<file path="src/rtl/id_stage.sv">
// rtl/id_stage.sv - registered RV32I/RV32E decode stage with valid/ready handshake and load-use stall
module id_stage #(
  parameter int XLEN     = 32,
  parameter bit RV32E    = 1'b0,
  parameter int ALU_OP_W = 6
) (
  input  logic                clk,
  input  logic                rst_n,
  input  logic                flush,
  input  logic                in_valid,
  output logic                in_ready,
  input  logic [31:0]         in_inst,
  input  logic [XLEN-1:0]     in_pc,
  output logic                out_valid,
  input  logic                out_ready,
  output logic [XLEN-1:0]     out_pc,
  output logic [ALU_OP_W-1:0] out_alu_op,
  output logic [4:0]          out_rs1,
  output logic [4:0]          out_rs2,
  output logic [4:0]          out_rd,
  output logic                out_read_reg1,
  output logic                out_read_reg2,
  output logic                out_write_reg,
  output logic                out_read_mem,
  output logic                out_write_mem,
  output logic [1:0]          out_mem_size,
  output logic                out_mem_unsigned,
  output logic                out_alu_src_imm,
  output logic [XLEN-1:0]     out_imm,
  output logic                out_illegal,
  output logic                hazard_stall
);

  localparam logic [6:0] OPC_OP     = 7'b0110011;
  localparam logic [6:0] OPC_OP_IMM = 7'b0010011;
  localparam logic [6:0] OPC_LOAD   = 7'b0000011;
  localparam logic [6:0] OPC_STORE  = 7'b0100011;
  localparam logic [6:0] OPC_BRANCH = 7'b1100011;
  localparam logic [6:0] OPC_JAL    = 7'b1101111;
  localparam logic [6:0] OPC_JALR   = 7'b1100111;
  localparam logic [6:0] OPC_LUI    = 7'b0110111;
  localparam logic [6:0] OPC_AUIPC  = 7'b0010111;

  localparam logic [4:0] ALU_ADD   = 5'd1;
  localparam logic [4:0] ALU_SUB   = 5'd2;
  localparam logic [4:0] ALU_SLL   = 5'd3;
  localparam logic [4:0] ALU_XOR   = 5'd4;
  localparam logic [4:0] ALU_SRL   = 5'd5;
  localparam logic [4:0] ALU_OR    = 5'd6;
  localparam logic [4:0] ALU_AND   = 5'd7;
  localparam logic [4:0] ALU_LOAD  = 5'd8;
  localparam logic [4:0] ALU_ADDI  = 5'd9;
  localparam logic [4:0] ALU_STORE = 5'd10;
  localparam logic [4:0] ALU_BEQ   = 5'd11;
  localparam logic [4:0] ALU_BLT   = 5'd12;
  localparam logic [4:0] ALU_BGE   = 5'd13;
  localparam logic [4:0] ALU_JAL   = 5'd14;
  localparam logic [4:0] ALU_SLT   = 5'd15;
  localparam logic [4:0] ALU_SLTU  = 5'd16;
  localparam logic [4:0] ALU_SRA   = 5'd17;
  localparam logic [4:0] ALU_LUI   = 5'd18;
  localparam logic [4:0] ALU_AUIPC = 5'd19;
  localparam logic [4:0] ALU_JALR  = 5'd20;
  localparam logic [4:0] ALU_BNE   = 5'd21;
  localparam logic [4:0] ALU_BLTU  = 5'd22;
  localparam logic [4:0] ALU_BGEU  = 5'd23;

  logic [6:0]      w_opcode;
  logic [2:0]      w_f3;
  logic [6:0]      w_f7;
  logic [XLEN-1:0] w_imm_i;
  logic [XLEN-1:0] w_imm_s;
  logic [XLEN-1:0] w_imm_b;
  logic [XLEN-1:0] w_imm_j;
  logic [XLEN-1:0] w_imm_u;
  logic [XLEN-1:0] w_imm_sh;

  logic [4:0]      w_op;
  logic            w_r1;
  logic            w_r2;
  logic            w_wr;
  logic            w_rm;
  logic            w_wm;
  logic [1:0]      w_sz;
  logic            w_us;
  logic            w_si;
  logic [XLEN-1:0] w_imm;
  logic            w_ill;
  logic [4:0]      w_rs1;
  logic [4:0]      w_rs2;
  logic [4:0]      w_rd;
  logic            w_xfer_in;
  logic            w_xfer_out;

  logic                r_valid;
  logic [XLEN-1:0]     r_pc;
  logic [ALU_OP_W-1:0] r_alu_op;
  logic [4:0]          r_rs1;
  logic [4:0]          r_rs2;
  logic [4:0]          r_rd;
  logic                r_read_reg1;
  logic                r_read_reg2;
  logic                r_write_reg;
  logic                r_read_mem;
  logic                r_write_mem;
  logic [1:0]          r_mem_size;
  logic                r_mem_unsigned;
  logic                r_alu_src_imm;
  logic [XLEN-1:0]     r_imm;
  logic                r_illegal;

  assign w_opcode = in_inst[6:0];
  assign w_f3     = in_inst[14:12];
  assign w_f7     = in_inst[31:25];

  assign w_imm_i  = XLEN'($signed(in_inst[31:20]));
  assign w_imm_s  = XLEN'($signed({in_inst[31:25], in_inst[11:7]}));
  assign w_imm_b  = XLEN'($signed({in_inst[31], in_inst[7], in_inst[30:25], in_inst[11:8], 1'b0}));
  assign w_imm_j  = XLEN'($signed({in_inst[31], in_inst[19:12], in_inst[20], in_inst[30:21], 1'b0}));
  assign w_imm_u  = XLEN'($signed({in_inst[31:12], 12'b0}));
  assign w_imm_sh = XLEN'(in_inst[24:20]);

  always_comb begin
    w_op  = 5'd0;
    w_r1  = 1'b0;
    w_r2  = 1'b0;
    w_wr  = 1'b0;
    w_rm  = 1'b0;
    w_wm  = 1'b0;
    w_sz  = 2'd0;
    w_us  = 1'b0;
    w_si  = 1'b0;
    w_imm = '0;
    w_ill = 1'b0;
    case (w_opcode)
      OPC_OP: begin
        w_r1 = 1'b1;
        w_r2 = 1'b1;
        w_wr = 1'b1;
        if (w_f7 == 7'h00) begin
          case (w_f3)
            3'b000:  w_op = ALU_ADD;
            3'b001:  w_op = ALU_SLL;
            3'b010:  w_op = ALU_SLT;
            3'b011:  w_op = ALU_SLTU;
            3'b100:  w_op = ALU_XOR;
            3'b101:  w_op = ALU_SRL;
            3'b110:  w_op = ALU_OR;
            default: w_op = ALU_AND;
          endcase
        end else if (w_f7 == 7'h20 && w_f3 == 3'b000) begin
          w_op = ALU_SUB;
        end else if (w_f7 == 7'h20 && w_f3 == 3'b101) begin
          w_op = ALU_SRA;
        end else begin
          w_ill = 1'b1;
        end
      end
      OPC_OP_IMM: begin
        w_r1  = 1'b1;
        w_wr  = 1'b1;
        w_si  = 1'b1;
        w_imm = w_imm_i;
        case (w_f3)
          3'b000:  w_op = ALU_ADDI;
          3'b001: begin
            w_op  = ALU_SLL;
            w_imm = w_imm_sh;
          end
          3'b010:  w_op = ALU_SLT;
          3'b011:  w_op = ALU_SLTU;
          3'b100:  w_op = ALU_XOR;
          3'b101: begin
            w_op  = in_inst[30] ? ALU_SRA : ALU_SRL;
            w_imm = w_imm_sh;
          end
          3'b110:  w_op = ALU_OR;
          default: w_op = ALU_AND;
        endcase
      end
      OPC_LOAD: begin
        w_r1  = 1'b1;
        w_wr  = 1'b1;
        w_rm  = 1'b1;
        w_si  = 1'b1;
        w_op  = ALU_LOAD;
        w_imm = w_imm_i;
        w_sz  = w_f3[1:0];
        w_us  = w_f3[2];
        w_ill = (w_f3 == 3'b011) || (w_f3 == 3'b110) || (w_f3 == 3'b111);
      end
      OPC_STORE: begin
        w_r1  = 1'b1;
        w_r2  = 1'b1;
        w_wm  = 1'b1;
        w_si  = 1'b1;
        w_op  = ALU_STORE;
        w_imm = w_imm_s;
        w_sz  = w_f3[1:0];
        w_ill = (w_f3 > 3'd2);
      end
      OPC_BRANCH: begin
        w_r1  = 1'b1;
        w_r2  = 1'b1;
        w_imm = w_imm_b;
        case (w_f3)
          3'b000:  w_op = ALU_BEQ;
          3'b001:  w_op = ALU_BNE;
          3'b100:  w_op = ALU_BLT;
          3'b101:  w_op = ALU_BGE;
          3'b110:  w_op = ALU_BLTU;
          3'b111:  w_op = ALU_BGEU;
          default: w_ill = 1'b1;
        endcase
      end
      OPC_JAL: begin
        w_wr  = 1'b1;
        w_si  = 1'b1;
        w_op  = ALU_JAL;
        w_imm = w_imm_j;
      end
      OPC_JALR: begin
        w_r1  = 1'b1;
        w_wr  = 1'b1;
        w_si  = 1'b1;
        w_op  = ALU_JALR;
        w_imm = w_imm_i;
        w_ill = (w_f3 != 3'b000);
      end
      OPC_LUI: begin
        w_wr  = 1'b1;
        w_si  = 1'b1;
        w_op  = ALU_LUI;
        w_imm = w_imm_u;
      end
      OPC_AUIPC: begin
        w_wr  = 1'b1;
        w_si  = 1'b1;
        w_op  = ALU_AUIPC;
        w_imm = w_imm_u;
      end
      default: w_ill = 1'b1;
    endcase
    // RV32E only has x0..x15; any enabled index with bit 4 set is out of range
    if (RV32E && ((w_r1 && in_inst[19]) || (w_r2 && in_inst[24]) || (w_wr && in_inst[11]))) begin
      w_ill = 1'b1;
    end
    if (w_ill) begin
      w_op  = 5'd0;
      w_r1  = 1'b0;
      w_r2  = 1'b0;
      w_wr  = 1'b0;
      w_rm  = 1'b0;
      w_wm  = 1'b0;
      w_sz  = 2'd0;
      w_us  = 1'b0;
      w_si  = 1'b0;
      w_imm = '0;
    end
  end

  assign w_rs1 = w_r1 ? in_inst[19:15] : 5'd0;
  assign w_rs2 = w_r2 ? in_inst[24:20] : 5'd0;
  assign w_rd  = w_wr ? in_inst[11:7]  : 5'd0;

  // Stall only against a valid load in the output register that writes a register we read
  assign hazard_stall = in_valid && r_valid && r_read_mem && (r_rd != 5'd0) &&
                        ((w_r1 && (w_rs1 == r_rd)) || (w_r2 && (w_rs2 == r_rd)));
  assign in_ready     = !flush && !hazard_stall && (!r_valid || out_ready);
  assign w_xfer_in    = in_valid && in_ready;
  assign w_xfer_out   = r_valid && out_ready;

  always_ff @(posedge clk) begin
    if (!rst_n) begin
      r_valid        <= 1'b0;
      r_pc           <= '0;
      r_alu_op       <= '0;
      r_rs1          <= 5'd0;
      r_rs2          <= 5'd0;
      r_rd           <= 5'd0;
      r_read_reg1    <= 1'b0;
      r_read_reg2    <= 1'b0;
      r_write_reg    <= 1'b0;
      r_read_mem     <= 1'b0;
      r_write_mem    <= 1'b0;
      r_mem_size     <= 2'd0;
      r_mem_unsigned <= 1'b0;
      r_alu_src_imm  <= 1'b0;
      r_imm          <= '0;
      r_illegal      <= 1'b0;
    end else if (flush) begin
      r_valid <= 1'b0;
    end else if (w_xfer_in) begin
      r_valid        <= 1'b1;
      r_pc           <= in_pc;
      r_alu_op       <= ALU_OP_W'(w_op);
      r_rs1          <= w_rs1;
      r_rs2          <= w_rs2;
      r_rd           <= w_rd;
      r_read_reg1    <= w_r1;
      r_read_reg2    <= w_r2;
      r_write_reg    <= w_wr;
      r_read_mem     <= w_rm;
      r_write_mem    <= w_wm;
      r_mem_size     <= w_sz;
      r_mem_unsigned <= w_us;
      r_alu_src_imm  <= w_si;
      r_imm          <= w_imm;
      r_illegal      <= w_ill;
    end else if (w_xfer_out) begin
      r_valid <= 1'b0;
    end
  end

  assign out_valid        = r_valid;
  assign out_pc           = r_pc;
  assign out_alu_op       = r_alu_op;
  assign out_rs1          = r_rs1;
  assign out_rs2          = r_rs2;
  assign out_rd           = r_rd;
  assign out_read_reg1    = r_read_reg1;
  assign out_read_reg2    = r_read_reg2;
  assign out_write_reg    = r_write_reg;
  assign out_read_mem     = r_read_mem;
  assign out_write_mem    = r_write_mem;
  assign out_mem_size     = r_mem_size;
  assign out_mem_unsigned = r_mem_unsigned;
  assign out_alu_src_imm  = r_alu_src_imm;
  assign out_imm          = r_imm;
  assign out_illegal      = r_illegal;

endmodule

</file>
<file path="config.mk">
export PLATFORM = asap7
export DESIGN_NAME = id_stage
export DESIGN_NICKNAME = d
export VERILOG_FILES = /design/src/rtl/id_stage.sv
export SDC_FILE = /design/constraint.sdc
export NUM_CORES = 1
export LEC_CHECK = 0
export BUFFER_PORTS_ARGS = -buffer_cell BUFx4_ASAP7_75t_R
export CAP_MARGIN = 25
export CORE_MARGIN = 1
export CORE_UTILIZATION = 55
export CORNER = TC
export DETAILED_ROUTE_END_ITERATION = 6
export PLACE_DENSITY_LB_ADDON = 0.08
export SLEW_MARGIN = 40
export SYNTH_ARGS = -nofsm -noshare
export SYNTH_HDL_FRONTEND = slang
export SYNTH_SLANG_ARGS = --single-unit
</file>
<file path="constraint.sdc">
# times in ps, capacitances in fF
create_clock -name clk -period 700 [get_ports clk]
set_input_delay 70 -clock clk [delete_from_list [all_inputs] [get_ports clk]]
set_output_delay 70 -clock clk [all_outputs]
set_load 3 [all_outputs]
</file>
# Word-level counts from Yosys, hierarchy flattened
# Index checks and enable logic that the tools add are counted.
[word_totals] inputBits=69 elab_cells=112 reg_bits=95 output_inout_bits=98
[classes] magnitude_cmp=1 muxes=38 n_reduce_logical=36 bitwise=2 n_eq_ne=19
[ops] cell="$pmux 32 s6" count=1
[ops] cell="$pmux 5 s7" count=2
[ops] cell="$mux 32" count=2
[ops] cell="$pmux 5 s9" count=1
[ops] cell="$mux 5" count=8
[ops] cell="$pmux 5 s6" count=1
[ops] cell="$eq 7x6->1 const B" count=4
[ops] cell="$eq 7x7->1 const B" count=3
[ops] cell="$mux 1" count=20
[ops] cell="$eq 7x5->1 const B" count=2
[ops] cell="$reduce_or 7->1" count=2
[ops] cell="$eq 3x3->1 const B" count=4
[ops] cell="$logic_and 1x1->1" count=12
[ops] cell="$reduce_or 6->1" count=2
[ops] cell="$eq 5x5->1" count=2
[ops] cell="$reduce_or 2->1" count=5
[ops] cell="$eq 7x2->1 const B" count=1
[ops] cell="$logic_not 7->1" count=1
[ops] cell="$eq 3x2->1 const B" count=2
[ops] cell="$pmux 1 s6" count=1
[ops] cell="$reduce_bool 5->1" count=1
[ops] cell="$logic_or 1x1->1" count=4
[ops] cell="$mux 2" count=2
[ops] cell="$reduce_or 4->1" count=1
[ops] cell="9 further kinds" count=12

# Depth between registers and ports, before layout
# Gate-level depths: netlist of run 1.
[logic_depth] ltp_word=17 ltp_mapped=11 ltp_nobuf=7

# Worst setup path before layout of run 1
# No wires, ideal clock.
[synth_timing] kind="in2out" startpoint="input port in_inst[3]" endpoint="output port in_ready" slack_ps=300.6 arrival_ps=329.4 required_time_ps=630.0 n_path_buf=4 path_stages=10 path_cell_list="BUFx6f > NOR2x2 > AND4x1 > BUFx6f > AO211x2 > AND4x2 > BUFx2 > AND3x1 > BUFx2 > NOR3x1"
[synth_via] elab_chain_len=12 elab_cells_between_ends=28 cone_classes="eq/ne (11); mux (7); reduce/logical (10)"
[synth_rtl] item="start, declared" line_no="12" rtl="input logic [31:0] in_inst,"
[synth_rtl] item="$eq 7x5->1 (tied with other cells)" line_no="135" rtl="case (w_opcode)"
[synth_rtl] item="$reduce_or 4->1 (no line) (tied with other cells)"
[synth_rtl] item="$pmux 1 s6 / $mux 1 (equally long branches)" line_no="135"
[synth_rtl] item="$mux 1" line_no="248" rtl="if (w_ill) begin"
[synth_rtl] item="$mux 5 (on tied branches)" line_no="262, 263"
[synth_rtl] item="$eq 5x5->1" line_no="268" rtl="((w_r1 && (w_rs1 == r_rd)) || (w_r2 && (w_rs2 == r_rd)));"
[synth_rtl] item="$logic_and 1x1->1" line_no="268"
[synth_rtl] item="$logic_or 1x1->1 *" line_no="268"
[synth_rtl] item="$logic_and 1x1->1 *" line_no="267" rtl="assign hazard_stall = in_valid && r_valid && r_read_mem && (r_rd != 5'd0) &&"
[synth_rtl] item="via hazard_stall" line_no="31" rtl="output logic hazard_stall"
[synth_rtl] item="$logic_not 1->1 *" line_no="269" rtl="assign in_ready = !flush && !hazard_stall && (!r_valid || out_ready);"
[synth_rtl] item="$logic_and 1x1->1 * (2 in series)" line_no="269"
[synth_rtl] item="end, declared" line_no="11" rtl="output logic in_ready,"
# The timed path passes the listed nets; every way through them passes the cells marked *.

# Worst setup path after layout of run 1
[layout_timing] startpoint="input port in_inst[6]" endpoint="output port in_ready"
[layout_via] elab_chain_len=12 elab_cells_between_ends=28 cone_classes="eq/ne (11); mux (7); reduce/logical (10)"
[layout_rtl] item="$eq 7x5->1 (tied with other cells)" line_no="135"
[layout_rtl] item="$reduce_or 4->1 (no line) (tied with other cells)"
[layout_rtl] item="$pmux 1 s6 / $mux 1 (equally long branches)" line_no="135"
[layout_rtl] item="$mux 1" line_no="248"
[layout_rtl] item="$mux 5 (on tied branches)" line_no="262, 263"
[layout_rtl] item="$eq 5x5->1" line_no="268"
[layout_rtl] item="$logic_and 1x1->1" line_no="268"
[layout_rtl] item="$logic_or 1x1->1 *" line_no="268"
[layout_rtl] item="$logic_and 1x1->1 *" line_no="267"
[layout_rtl] item="$logic_not 1->1 *" line_no="269"
[layout_rtl] item="$logic_and 1x1->1 * (2 in series)" line_no="269"
# Mark *: on every way between the ends. The rest lies on a longest branch, timed or not.

==> summary.md, run 1 <==
At the worst endpoint, the required time is 630 ps. The run gives 1.32 mV as the worst supply voltage drop on vdd. Die height: 13.8 um. The timing-limited maximum frequency is 2070 MHz. The clock tree root driver cell was BUFx4. The logs give 413 ps for the critical path arrival and 69.5% for the core utilization of the finished layout. TritonCTS built the clock tree. Setup repair after global routing left no endpoint under its margin. The tightest hold path in the finished design has a slack of 29.0 ps. The detail route stage leaves a number of antenna-violating nets equal to 0. In the final timing run, aggregate negative setup slack is 0 ps.

The area of the core came out at 137 um^2. The detailed router put a total of 656 um of wire on M2. The tools report the number of global-route vias before repair as 5718. The final number of max-transition violations came out at 0. For this run, design rule violations remaining after detail routing come to 0. The proportion of synthesized chip area in sequential cells was 35.9%. The post-synthesis adder-cell area fraction was 0%; the minimum clock period after layout was 483 ps. For the worst-skew pair, the clock arrives at the later sink with an insertion delay of 65 ps. Summing the areas of all and, or, nand and nor instances in the mapped netlist gives 25.8% of the synthesized area. For the number of nets produced by synthesis, the log shows 691. The synthesized design contains 95 register bits. The number of buffer cells added on primary ports was 165; the detail-routed net length per standard cell was 2.08 um. The run gives 843 um as the M3 layer wire length in the routed design. Dividing the final minimum period by the clock period gives 69.0%.

The post-DP HPWL came out at 1310 um. For the maximum number of buffers from clock root to sink, the log shows 2. In the layout the commonest cells are 174 x BUFx4, 108 x INVx1, 95 x DFFHQNx1. Sequential cells burn 53.5% of the power. The tool flagged a number of max-cap violations equal to 0. In this run the tightest slew margin relative to its limit is 51.8%.

The maximum fanout encountered on the critical timing path is 19, and the count of placed standard cells in the final layout, fillers left out is 845. The number of placed instances, taps included, is 829. Total net switching power: 82.3 uW.

The average via count per standard cell was 7.21; the total number of yosys warnings was 1. Post-CTS repair changed the size of 0 cells. The flow ran to the end, and the final reports show no timing, DRC or antenna violations. The logic gate share of total power was 18.0%; the initial cell density of the core was 56.4%. The run gives 0 as the final setup violation count. After synthesis, the largest family of logic cells by area is simple AND/OR/NAND/NOR gates. The fraction of the mapped netlist area in compound gates is 24.5%, and the clock net sink count is 95. After technology mapping, the gate count stands at 622. The share of total power in the clock network is 28.5%, and the die width is 13.8 um. The areal power density over the cells works out to 3250 mW/mm^2. Synthesis-to-layout area growth: 23.2%. The total vias in the final route was 6095. The H-tree generated during clock tree synthesis spans 3 levels. The async set-reset flop share out of synthesis is 0%. The number of DRC violations after detailed-routing iteration 0 was 168; the wire length of the first global-routing pass was 2750 um.

The number of antenna cells inserted came out at 0. Clock skew on the completed layout was measured at 3.64 ps. The mean cell area of the mapped netlist was 0.124 um^2. The total overflow left after global routing is 0. The floorplan has 43 rows. The internal power consumption is 227 uW, and the total iterations of the first detailed-routing run is 4. The ratio of cells with drive above 1 in the final layout is 47.2%. The type of element launching the critical path is an input port. Post-CTS timing repair inserted 0 buffers for setup. The clock transition at the registers of the reported paths is 27 ps, and the floorplan die area is 192 um^2. The tools report the flop-to-flop setup slack as 278 ps. The uppermost signal routing layer after detailed routing is M5. The number of nets in the layout was 825; the number of buffers created by CTS was 9. For this run, the total global-route usage over all layers was measured as 11.0%. The cell leakage power is 0.101 uW, and the slew at the pin closest to its max-slew limit is 154 ps. The worst setup path is captured at an output port.

Among all flip-flop cells after synthesis, the most frequent one is DFFHQNx1. Detailed routing placed a total of 155 um of wire on M4. The final-report hold violation count came out at 0.

For this design the top-level I/O count stands at 167. At the end of routability-driven placement, the weighted congestion stood at 0.572. For this design, the CTS-stage hold fixing added 0 buffers.

After filler insertion, the fill cell instance count of the layout stands at 753. The XOR/XNOR share of the synthesized area is 1.87%. The library cell used most frequently in the layout, excluding fill and tap cells, is BUFx4. In this run, distinct cell masters in the synthesized netlist total 39.

The path class of the tightest hold or removal check is input port to flip-flop. Entering global routing, the biggest net connects 113 pins. The proportion of total power due to net switching is 26.6%.

The synthesized netlist occupies a cell area of 77.1 um^2. After detailed routing, the total wire length is 1750 um. By startpoint and endpoint, the worst setup path is classified as input port to output port.
## synthesized netlist by cell type (9+ instances only)
| library cell | instances | area, um^2 |
|---|---|---|
| INVx1 | 108 | 4.72 |
| DFFHQNx1 | 95 | 27.7 |
| AND3x1 | 88 | 7.70 |
| OR2x2 | 54 | 4.72 |
| OA211x2 | 42 | 4.90 |
| AO21x1 | 35 | 3.06 |
| BUFx2 | 31 | 2.26 |
| AO31x2 | 27 | 6.30 |
| AND2x2 | 22 | 1.92 |
| OR3x1 | 14 | 1.22 |
| BUFx3 | 10 | 0.875 |
| OA21x2 | 9 | 0.919 |
## routing by layer
layer,global-route usage [%],vias to the layer above
M1,-,2375
M7,0,-
M4,2.93,122
M5,4.82,0
M3,21.4,422
M2,24.9,3176
M6,0,0
## worst paths after layout
path | from | end | cells past startpoint
worst max register to register | out_rd[1] | out_rs1[0] | 8
worst min register to register | out_imm[31] | out_imm[31] | 3
worst max-delay path | in_inst[6] | in_ready | 8
worst min-delay path | in_inst[19] | out_rs1[4] | 2
## through the flow
step,instance area [um^2],power [uW],worst slack [ps]
after CTS,94.4,309,220
after floorplan,77.1,208,301
after detailed placement,92.9,227,150
after global routing,95.0,317,200
final,95.0,309,217
after global placement,92.4,226,158
## final cells by class
cell class,count,area [um^2],share of cell area [%]
clock inverters,2,0.190,0.199
repair buffers,172,18.2,19.2
inverters,109,4.78,5.03
tie cells,1,0.0437,0.0460
flip-flops and latches,95,27.7,29.2
clock buffers,12,1.31,1.38
multi-input cells,368,40.3,42.4
well taps,86,2.51,2.64
## power groups by stage
stage	registers [uW]	clock network (uW)	logic (uW)
3_3_place_gp	172	0	54.0
4_1_cts	165	88.4	54.8
5_1_grt	166	93.2	58.1
2_1_floorplan	172	0	36.0
6_report	165	88.1	55.8
3_5_place_dp	172	0	54.7
## worst max-delay path, stage by stage
cell,delay (ps)
BUFx4,34
NOR2x2,16
AND4x1,89
AO211x2,49
AND4x2,59
AND3x1,41
NOR3x1,17
BUFx4,32
## cells by family (layout without fill, tap and decap cells)
kind of cell              after synthesis  in the layout
AOI/OAI and AO/OA                     141            141
xor gates and xnor gates                9              9
buffers and inverters                 158            295
DFF                                    95             95
other                                   1              1
and+or+nand+nor                       218            218
Note: power is estimated with default switching activity, not from simulation.
==> run 2, diff against run 1 <==
CORE_UTILIZATION = 49   (was 55)
clock period = 390 ps   (was 700 ps; I/O delays follow)
==> run 2 against run 1 <==
Compared with the run above:
- sequential power grew 80%
- non-clock buffer count grew 14
- final area grew 1.5%
- highest routed layer unchanged
- setup slack got worse by 210 ps
- clock skew increased by 0.11 ps
- largest power group unchanged
- die area is 10% higher
- count of clock-buffer cells in the layout decreased by 1
- sequential cell count unchanged
- largest cell class unchanged
- core utilization fell by 7.3 points
- worst hold slack got worse by 17 ps
- critical endpoint is now out_rs1[3]
- register-to-register slack got worse by 270 ps
- sequential share of layout area is 0.42 points lower
==> summary.md, run 2 (same netlist as run 1, synthesis figures left out) <==
The run finished with clean final reports. The launch instance of the worst min-delay path is in_pc[11] (was in_inst[19]). The maximum number of buffers from clock root to sink is 2 (unchanged).

The M3 layer wire length in the routed design was 874 um (was 843 um). The uppermost signal routing layer after detailed routing is M5 (unchanged). The relative contribution of sequential cells to total power is 52.4% (was 53.5%). The logs give 167 (unchanged) for the number of primary I/O pins and 0 (unchanged) for the total global routing overflow. The average via count per standard cell was 7.08 (was 7.21). The post-DP HPWL was 1350 um (was 1310 um); the final worst hold slack was 11.7 ps (was 29.0 ps). The logs give 127 (was 168) for the number of DRC violations after detailed-routing iteration 0 and 70 (was 113) for the largest net degree at the start of global routing. List of cells traversed by the critical path: XNOR2x2 > OR4x1 > AO221x1 > OAI21x1 > BUFx3 > AO31x2 > BUFx6f > AND3x1 > AO31x2 (was BUFx4 > NOR2x2 > AND4x1 > AO211x2 > AND4x2 > AND3x1 > NOR3x1 > BUFx4). The slew at the pin closest to its max-slew limit was 149 ps (was 154 ps).

The tools report the wire length of the first global-routing pass as 2820 um (was 2750 um). Most frequent cells in the layout: 173 x BUFx4, 108 x INVx1, 95 x DFFHQNx1 (was 174 x BUFx4, 108 x INVx1, 95 x DFFHQNx1). The die width was 14.5 um (was 13.8 um); the combined global-route utilization of all metal layers was 10.4% (was 11.0%). The classification of the worst-slack hold path was input port to flip-flop (unchanged). TritonCTS built the clock tree. The final number of max-transition violations came out at 0 (unchanged).

The remaining antenna violation count after routing was 0 (unchanged); the number of nets in the layout was 839 (was 825). The clock net sink count came out at 95 (unchanged). The tools report the startpoint of the most critical register-to-register path as out_rd[0] (was out_rd[1]). The minimum clock period after layout came out at 381 ps. The run gives 4 (unchanged) as the total iterations of the first detailed-routing run. The type of element launching the critical path is a flip-flop (was an input port). The logs give 407 uW (was 227 uW) for the internal power consumption and 66 ps (was 65 ps) for the clock insertion delay at the later pin of the skew report. Final estimated routing congestion in global placement: 0.576 (was 0.572). The total net switching power was 158 uW (was 82.3 uW).

The setup slack at placement was 20.7 ps (was 150 ps); the worst clock skew was 3.76 ps (was 3.64 ps). The number of buffers created by CTS came out at 9 (unchanged). The post-route setup TNS was 0 ps (unchanged); the floorplan die area was 211 um^2 (was 192 um^2).

The total vias in the final route came out at 6137 (was 6095). Number of antenna cells inserted: 0 (unchanged). For the cell leakage power, the log shows 0.103 uW (was 0.101 uW).

The cell with the largest stage delay on the worst path is DFFHQNx1 (was AND4x1). Detail-routed net length per standard cell: 2.10 um (was 2.08 um). The synthesis-to-layout area growth is 25.0% (was 23.2%). The tools report the initial cell density of the core as 49.8% (was 56.4%). The number of buffers and inverters on the critical path is 2 (unchanged), and the final critical-path share of the clock period is 97.7%. The areal power density over the cells was 5870 mW/mm^2 (was 3250 mW/mm^2); the final-report hold violation count was 0 (unchanged).

The kind of end point of the critical path is a flip-flop (was an output port). The die height was 14.5 um (was 13.8 um). The remaining routing DRC violations is 0 (unchanged). The worst setup path category is flip-flop to flip-flop (was input port to output port).

The routed wire length is 1820 um (was 1750 um). The most common cell type on the critical path was AO31x2 (was BUFx4). Setup repair after global routing left no endpoint under its margin. The tools report the clock tree root driver cell as BUFx4 (unchanged). The share of total power in the clock network was 29.7% (was 28.5%); the delay of the slowest cell on the worst path was 68 ps (was 89 ps).

The area of the core was 155 um^2 (was 137 um^2). The maximum fanout encountered on the critical timing path works out to 58 (was 19). The number of placement rows is 46 (was 43), and the number of global-route vias before repair is 5797 (was 5718). The clock transition at the registers of the reported paths was 30 ps (was 27 ps). The run gives 139 um (was 155 um) as the M4 wire length. The ratio of cells with drive above 1 in the final layout is 48.4% (was 47.2%), and the core utilization of the finished layout is 62.2% (was 69.5%). Worst supply voltage drop on vdd: 2.08 mV (was 1.32 mV). The kind of cell with the highest combined delay on the critical path was compound AO/OA/AOI/OAI gates (was simple AND/OR/NAND/NOR gates). Most common cell after layout, fill and taps aside: BUFx4 (unchanged). The tools report the timing-limited maximum frequency as 2620 MHz.

The run gives 710 um (was 656 um) as the routed length on M2. The worst setup path startpoint is out_rd[0] (was in_inst[6]). The tools report the relative slew slack as 53.5% (was 51.8%).

The number of buffer cells added on primary ports is 165 (unchanged). The data required time at the worst endpoint was 445 ps (was 630 ps); the critical path arrival was 436 ps (was 413 ps). The proportion of total power due to net switching is 28.0% (was 26.6%).

The setup slack of the critical path after layout was 8.88 ps (was 217 ps); the deepest level of the CTS H-tree was 3 (unchanged). The tools report the final setup violation count as 0 (unchanged). The reported max-cap violation count was 0 (unchanged). The tools report the logic gate share of total power as 17.8% (was 18.0%).
[run 2: layer usage]
metal	track usage [%]	vias up
M2	23.4	3249
M1	-	2405
M7	0	-
M4	2.27	116
M5	4.27	0
M6	0	0
M3	20.8	367
[run 2: stage by stage]
| step | cells | instance area, um^2 | total power (uW) |
|---|---|---|---|
| after global routing | 867 | 96.4 | 580 |
| after CTS | 867 | 96.4 | 568 |
| after global placement | 840 | 93.5 | 408 |
| after detailed placement | 840 | 93.5 | 409 |
| final | 867 | 96.4 | 566 |
| after floorplan | 622 | 77.1 | 374 |
[run 2: what timing repair did]
action	CTS	global route
setup buffers	6	0
pin swaps	2	4
resized for setup	2	1
hold endpoints to repair	5	0
endpoints found under the setup margin	1	1
hold buffers	5	0
[run 2: power by group through the flow]
| stage | Clock, uW | Combinational [uW] | Sequential (uW) |
|---|---|---|---|
| after CTS | 170 | 101 | 297 |
| final | 168 | 101 | 297 |
| after global routing | 178 | 105 | 297 |
| after detailed placement | 0 | 99.9 | 309 |
| after global placement | 0 | 99.1 | 309 |
| after floorplan | 0 | 64.5 | 309 |
[run 2: layout make-up]
cell class,count,area [um^2]
fillers,863,58.5
well taps,92,2.68
tie cells,1,0.0437
flip-flops and latches,95,27.7
clock buffers,11,1.20
inverters,109,4.78
multi-input cells,368,40.4
repair buffers,186,18.9
clock inverters,5,0.700
[run 2: path summary, 6_finish.rpt]
path	end	slack (ps)	cells after the start
worst max-delay path	out_rs1[3]	9	9
worst max register to register	out_rs1[3]	9	9
worst min register to register	out_imm[25]	71	3
worst min-delay path	out_pc[11]	12	3
[run 2: tightest hold or removal path, stage by stage]
cell and delay (ps):
BUFx4 22, AND3x1 14, OR2x2 21
==> run 3, diff against run 2 <==
ABC_AREA = 1   (was not set)
CAP_MARGIN = not set   (was 25)
CORE_UTILIZATION = 51   (was 49)
==> run 3 against run 2 <==
Compared with the run above:
- first-iteration DRC count shrank 43%
- non-clock buffer count grew 92
- fmax grew 0.82%
- critical path depth shrank 1
- combinational power grew 49%
- register-to-register slack gained 30 ps
- final area grew 33%
- core utilization grew 4.7 points
- clock power grew 24%
- sequential share of layout area shrank 7.1 points
- global-route usage grew 0.45 points
- sequential power is essentially flat
==> summary.md, run 3 <==
Worst setup path category: flip-flop to output port (was flip-flop to flip-flop). The most common cell type on the critical path is NAND2x1 (was AO31x2). The number of buffers and inverters on the critical path was 2 (unchanged); the post-synthesis sequential element count was 95 (unchanged). The number of DRC violations after detailed-routing iteration 0 is 73 (was 127). The number of distinct library cells after synthesis is 34 (was 39). The cell with the largest stage delay on the worst path is DFFHQNx1 (unchanged). The die width works out to 15.9 um (was 14.5 um). Kind of cell with the highest combined delay on the critical path: flip-flops (was compound AO/OA/AOI/OAI gates).

The slew at the pin closest to its max-slew limit was 113 ps (was 149 ps); the maximum fanout encountered on the critical timing path was 4 (was 58). The run gives 0 (unchanged) as the number of antenna cells inserted. The critical path arrival was 339 ps (was 436 ps); the combined area of all synthesized cells was 98.7 um^2 (was 77.1 um^2).

The logs give 0 (unchanged) for the final setup violation count and 851 (was 691) for the number of nets produced by synthesis. The logs give 95 (unchanged) for the clock net sink count and 4.86 ps (was 11.7 ps) for the final worst hold slack. The routed length on M2 came out at 817 um (was 710 um).

The remaining antenna violation count after routing was 0 (unchanged). The startpoint of the most critical register-to-register path is out_rd[0] (unchanged). The setup slack at placement is -25.3 ps (was 20.7 ps), and the cell leakage power is 0.127 uW (was 0.103 uW). For the number of global-route vias before repair, the log shows 7257 (was 5797).

The total number of yosys warnings came out at 1 (unchanged). The delay of the slowest cell on the worst path works out to 72 ps (was 68 ps). TritonCTS built the clock tree. The routed wire length is 2220 um (was 1820 um), and the total area of sequential cells is 27.7 um^2 (unchanged). The total global routing overflow is 0 (unchanged), and the number of buffers created by CTS is 9 (unchanged). The synthesis-to-layout area growth works out to 29.6% (was 25.0%).

Final-layout fill cell count: 1015 (was 863). The run finished with clean final reports. The die height is 15.9 um (was 14.5 um).

Reported max-cap violation count: 0 (unchanged). The launch instance of the worst min-delay path is in_pc[30] (was in_pc[11]). The setup slack of the critical path after layout came out at 12.0 ps (was 8.88 ps). The number of nets in the layout was 1081 (was 839); the detail-routed net length per standard cell was 1.98 um (was 2.10 um). The count of cells along the worst register-to-register path came out at 12 (was 9).

Clock tree root driver cell: BUFx4 (unchanged). The tools report the final-report hold violation count as 0 (unchanged). Most frequent cells in the layout: 174 x BUFx4, 132 x INVx1, 107 x AOI21x1 (was 173 x BUFx4, 108 x INVx1, 95 x DFFHQNx1). The tools report the kind of end point of the critical path as an output port (was a flip-flop).

The logs give 64.6% (was 53.5%) for the relative slew slack and 6 (was 4) for the total iterations of the first detailed-routing run. For the post-DP HPWL, the log shows 1720 um (was 1350 um). The clock transition at the registers of the reported paths was 31 ps (was 30 ps).

For the M4 wire length, the log shows 190 um (was 139 um). The tools report the floorplan die area as 253 um^2 (was 211 um^2). The number of buffer cells added on primary ports is 165 (unchanged), and the data required time at the worst endpoint is 351 ps (was 445 ps). The ratio of cells with drive above 1 in the final layout is 36.1% (was 48.4%), and the initial cell density of the core is 51.6% (was 49.8%).

The overall power after layout is 653 uW (was 566 uW). The most instantiated flip-flop cell in the synthesis netlist was DFFHQNx1 (unchanged). The timing-limited maximum frequency was 2650 MHz (was 2620 MHz); the number of primary I/O pins was 167 (unchanged).

The remaining routing DRC violations is 0 (unchanged). List of cells traversed by the critical path: XNOR2x2 > OR4x1 > AOI211x1 > NAND2x1 > NAND2x1 > AOI21x1 > BUFx6f > BUFx4 (was XNOR2x2 > OR4x1 > AO221x1 > OAI21x1 > BUFx3 > AO31x2 > BUFx6f > AND3x1 > AO31x2). Cell depth of the worst min-delay path: 3 (unchanged).

The most common cell after layout, fill and taps aside was BUFx4 (unchanged). For the final number of max-transition violations, the log shows 0 (unchanged). Type of element launching the critical path: a flip-flop (unchanged). Portion of synthesized cell area occupied by the leading cell type: 28.1% (was 35.9%). The tools report the maximum number of buffers from clock root to sink as 2 (unchanged). The run gives 68 ps (was 66 ps) as the clock insertion delay at the later pin of the skew report. The final estimated routing congestion in global placement was 0.601 (was 0.576). The async set-reset flop share out of synthesis came out at 0% (unchanged). The number of logic stages on the critical path including buffering came out at 8 (was 9). The proportion of synthesized chip area in sequential cells is 28.1% (was 35.9%), and the cell count after placement is 1058 (was 840).

The run gives 10.9% (was 10.4%) as the combined global-route utilization of all metal layers. The final critical-path share of the clock period was 96.9% (was 97.7%); the cell count after synthesis was 782 (was 622). List of most frequent post-synthesis cells: 135 x INVx1, 107 x AOI21x1, 104 x OAI21x1 (was 108 x INVx1, 95 x DFFHQNx1, 88 x AND3x1).

The mean cell area of the mapped netlist is 0.126 um^2 (was 0.124 um^2). The dominant cell type by area after synthesis was DFFHQNx1 (unchanged). The run gives 191 um^2 (was 155 um^2) as the area of the core. The tools report the count of placed standard cells in the final layout, fillers left out as 1119 (was 867). The most frequent cell after synthesis is INVx1 (unchanged). The deepest level of the CTS H-tree came out at 3 (unchanged). Leading post-synthesis cells by cell area: DFFHQNx1 28%, NAND3x1 17%, AOI21x1 13% (was DFFHQNx1 36%, AND3x1 10%, AO31x2 8.2%).

Average via count per standard cell: 6.66 (was 7.08). The M3 layer wire length in the routed design was 1120 um (was 874 um). The minimum clock period after layout came out at 378 ps (was 381 ps). The worst supply voltage drop on vdd was 2.76 mV (was 2.08 mV); the area of the multi-input gates was 59.4 um^2 (was 40.4 um^2). The largest net degree at the start of global routing is 96 (was 70). Classification of the worst-slack hold path: input port to flip-flop (unchanged).

The areal power density over the cells was 5100 mW/mm^2 (was 5870 mW/mm^2). Worst setup path startpoint: out_rd[0] (unchanged). Number of placement rows: 51 (was 46).

The total vias in the final route is 7447 (was 6137), and the worst clock skew is 5.30 ps (was 3.76 ps). The wire length of the first global-routing pass is 3500 um (was 2820 um).
[run 3: path summary, 6_finish.rpt]
check	slack [ps]	endpoint
setup / recovery	12	in_ready
setup reg to reg	39	out_valid
hold / removal	5	out_pc[30]
hold reg to reg	62	out_pc[0]
[run 3: repair_timing]
action                                  CTS  global route
hold buffers                             26             8
pin swaps                                 4            11
hold endpoints to repair                 24             8
resized for setup                         2             2
endpoints found under the setup margin    2             2
setup buffers                             2             6
[run 3: area by class of cell]
class	instances	share of cell area [%]
Inverter	139	4.88
Clock buffer	12	1.46
Timing Repair Buffer	278	22.9
Multi-Input combinational cell	488	46.4
Sequential cell	95	21.7
Clock inverter	4	0.296
Tap cell	102	2.33
Tie cell	1	0.0342
[run 3: cell families (layout without fill, tap and decap cells)]
| family | count (synthesis) | in the layout | synth area share (%) |
|---|---|---|---|
| compound gates | 251 | 251 | 29.5 |
| buf+inv | 198 | 433 | 12.0 |
| xor+xnor | 7 | 7 | 1.14 |
| flops | 95 | 95 | 28.1 |
| other cells | 1 | 1 | 0.0443 |
| simple gates | 230 | 230 | 29.3 |
[run 3: tightest hold or removal path, cell delays in order]
cell and delay, ps:
BUFx4 22, NAND3x1 16, AOI21x1 10
[run 3: stage by stage]
step / TNS [ps] / util (%) / area (um^2)
6_report: 0 / 66.9 / 128
3_5_place_dp: -1946 / 63.3 / 121
3_3_place_gp: -1404 / 62.8 / 120
2_1_floorplan: 0 / - / 98.7
5_1_grt: -0.373 / 66.9 / 128
4_1_cts: 0 / 65.6 / 125
[run 3: layer usage]
layer  up-vias  part of all wire [%]  GRT usage [%]
M1        3014                     -              -
M7           -                     0              0
M3         365                    50           22.9
M6           0                     0              0
M4          95                   8.6           3.07
M2        3973                    37           23.6
M5           0                   4.1           3.01
[run 3: power breakdown]
part | internal (uW) | switching [uW] | total (uW)
logic | 62.7 | 87.4 | 150
clock network | 101 | 108 | 209
registers | 292 | 1.38 | 294
total | 456 | 197 | 653
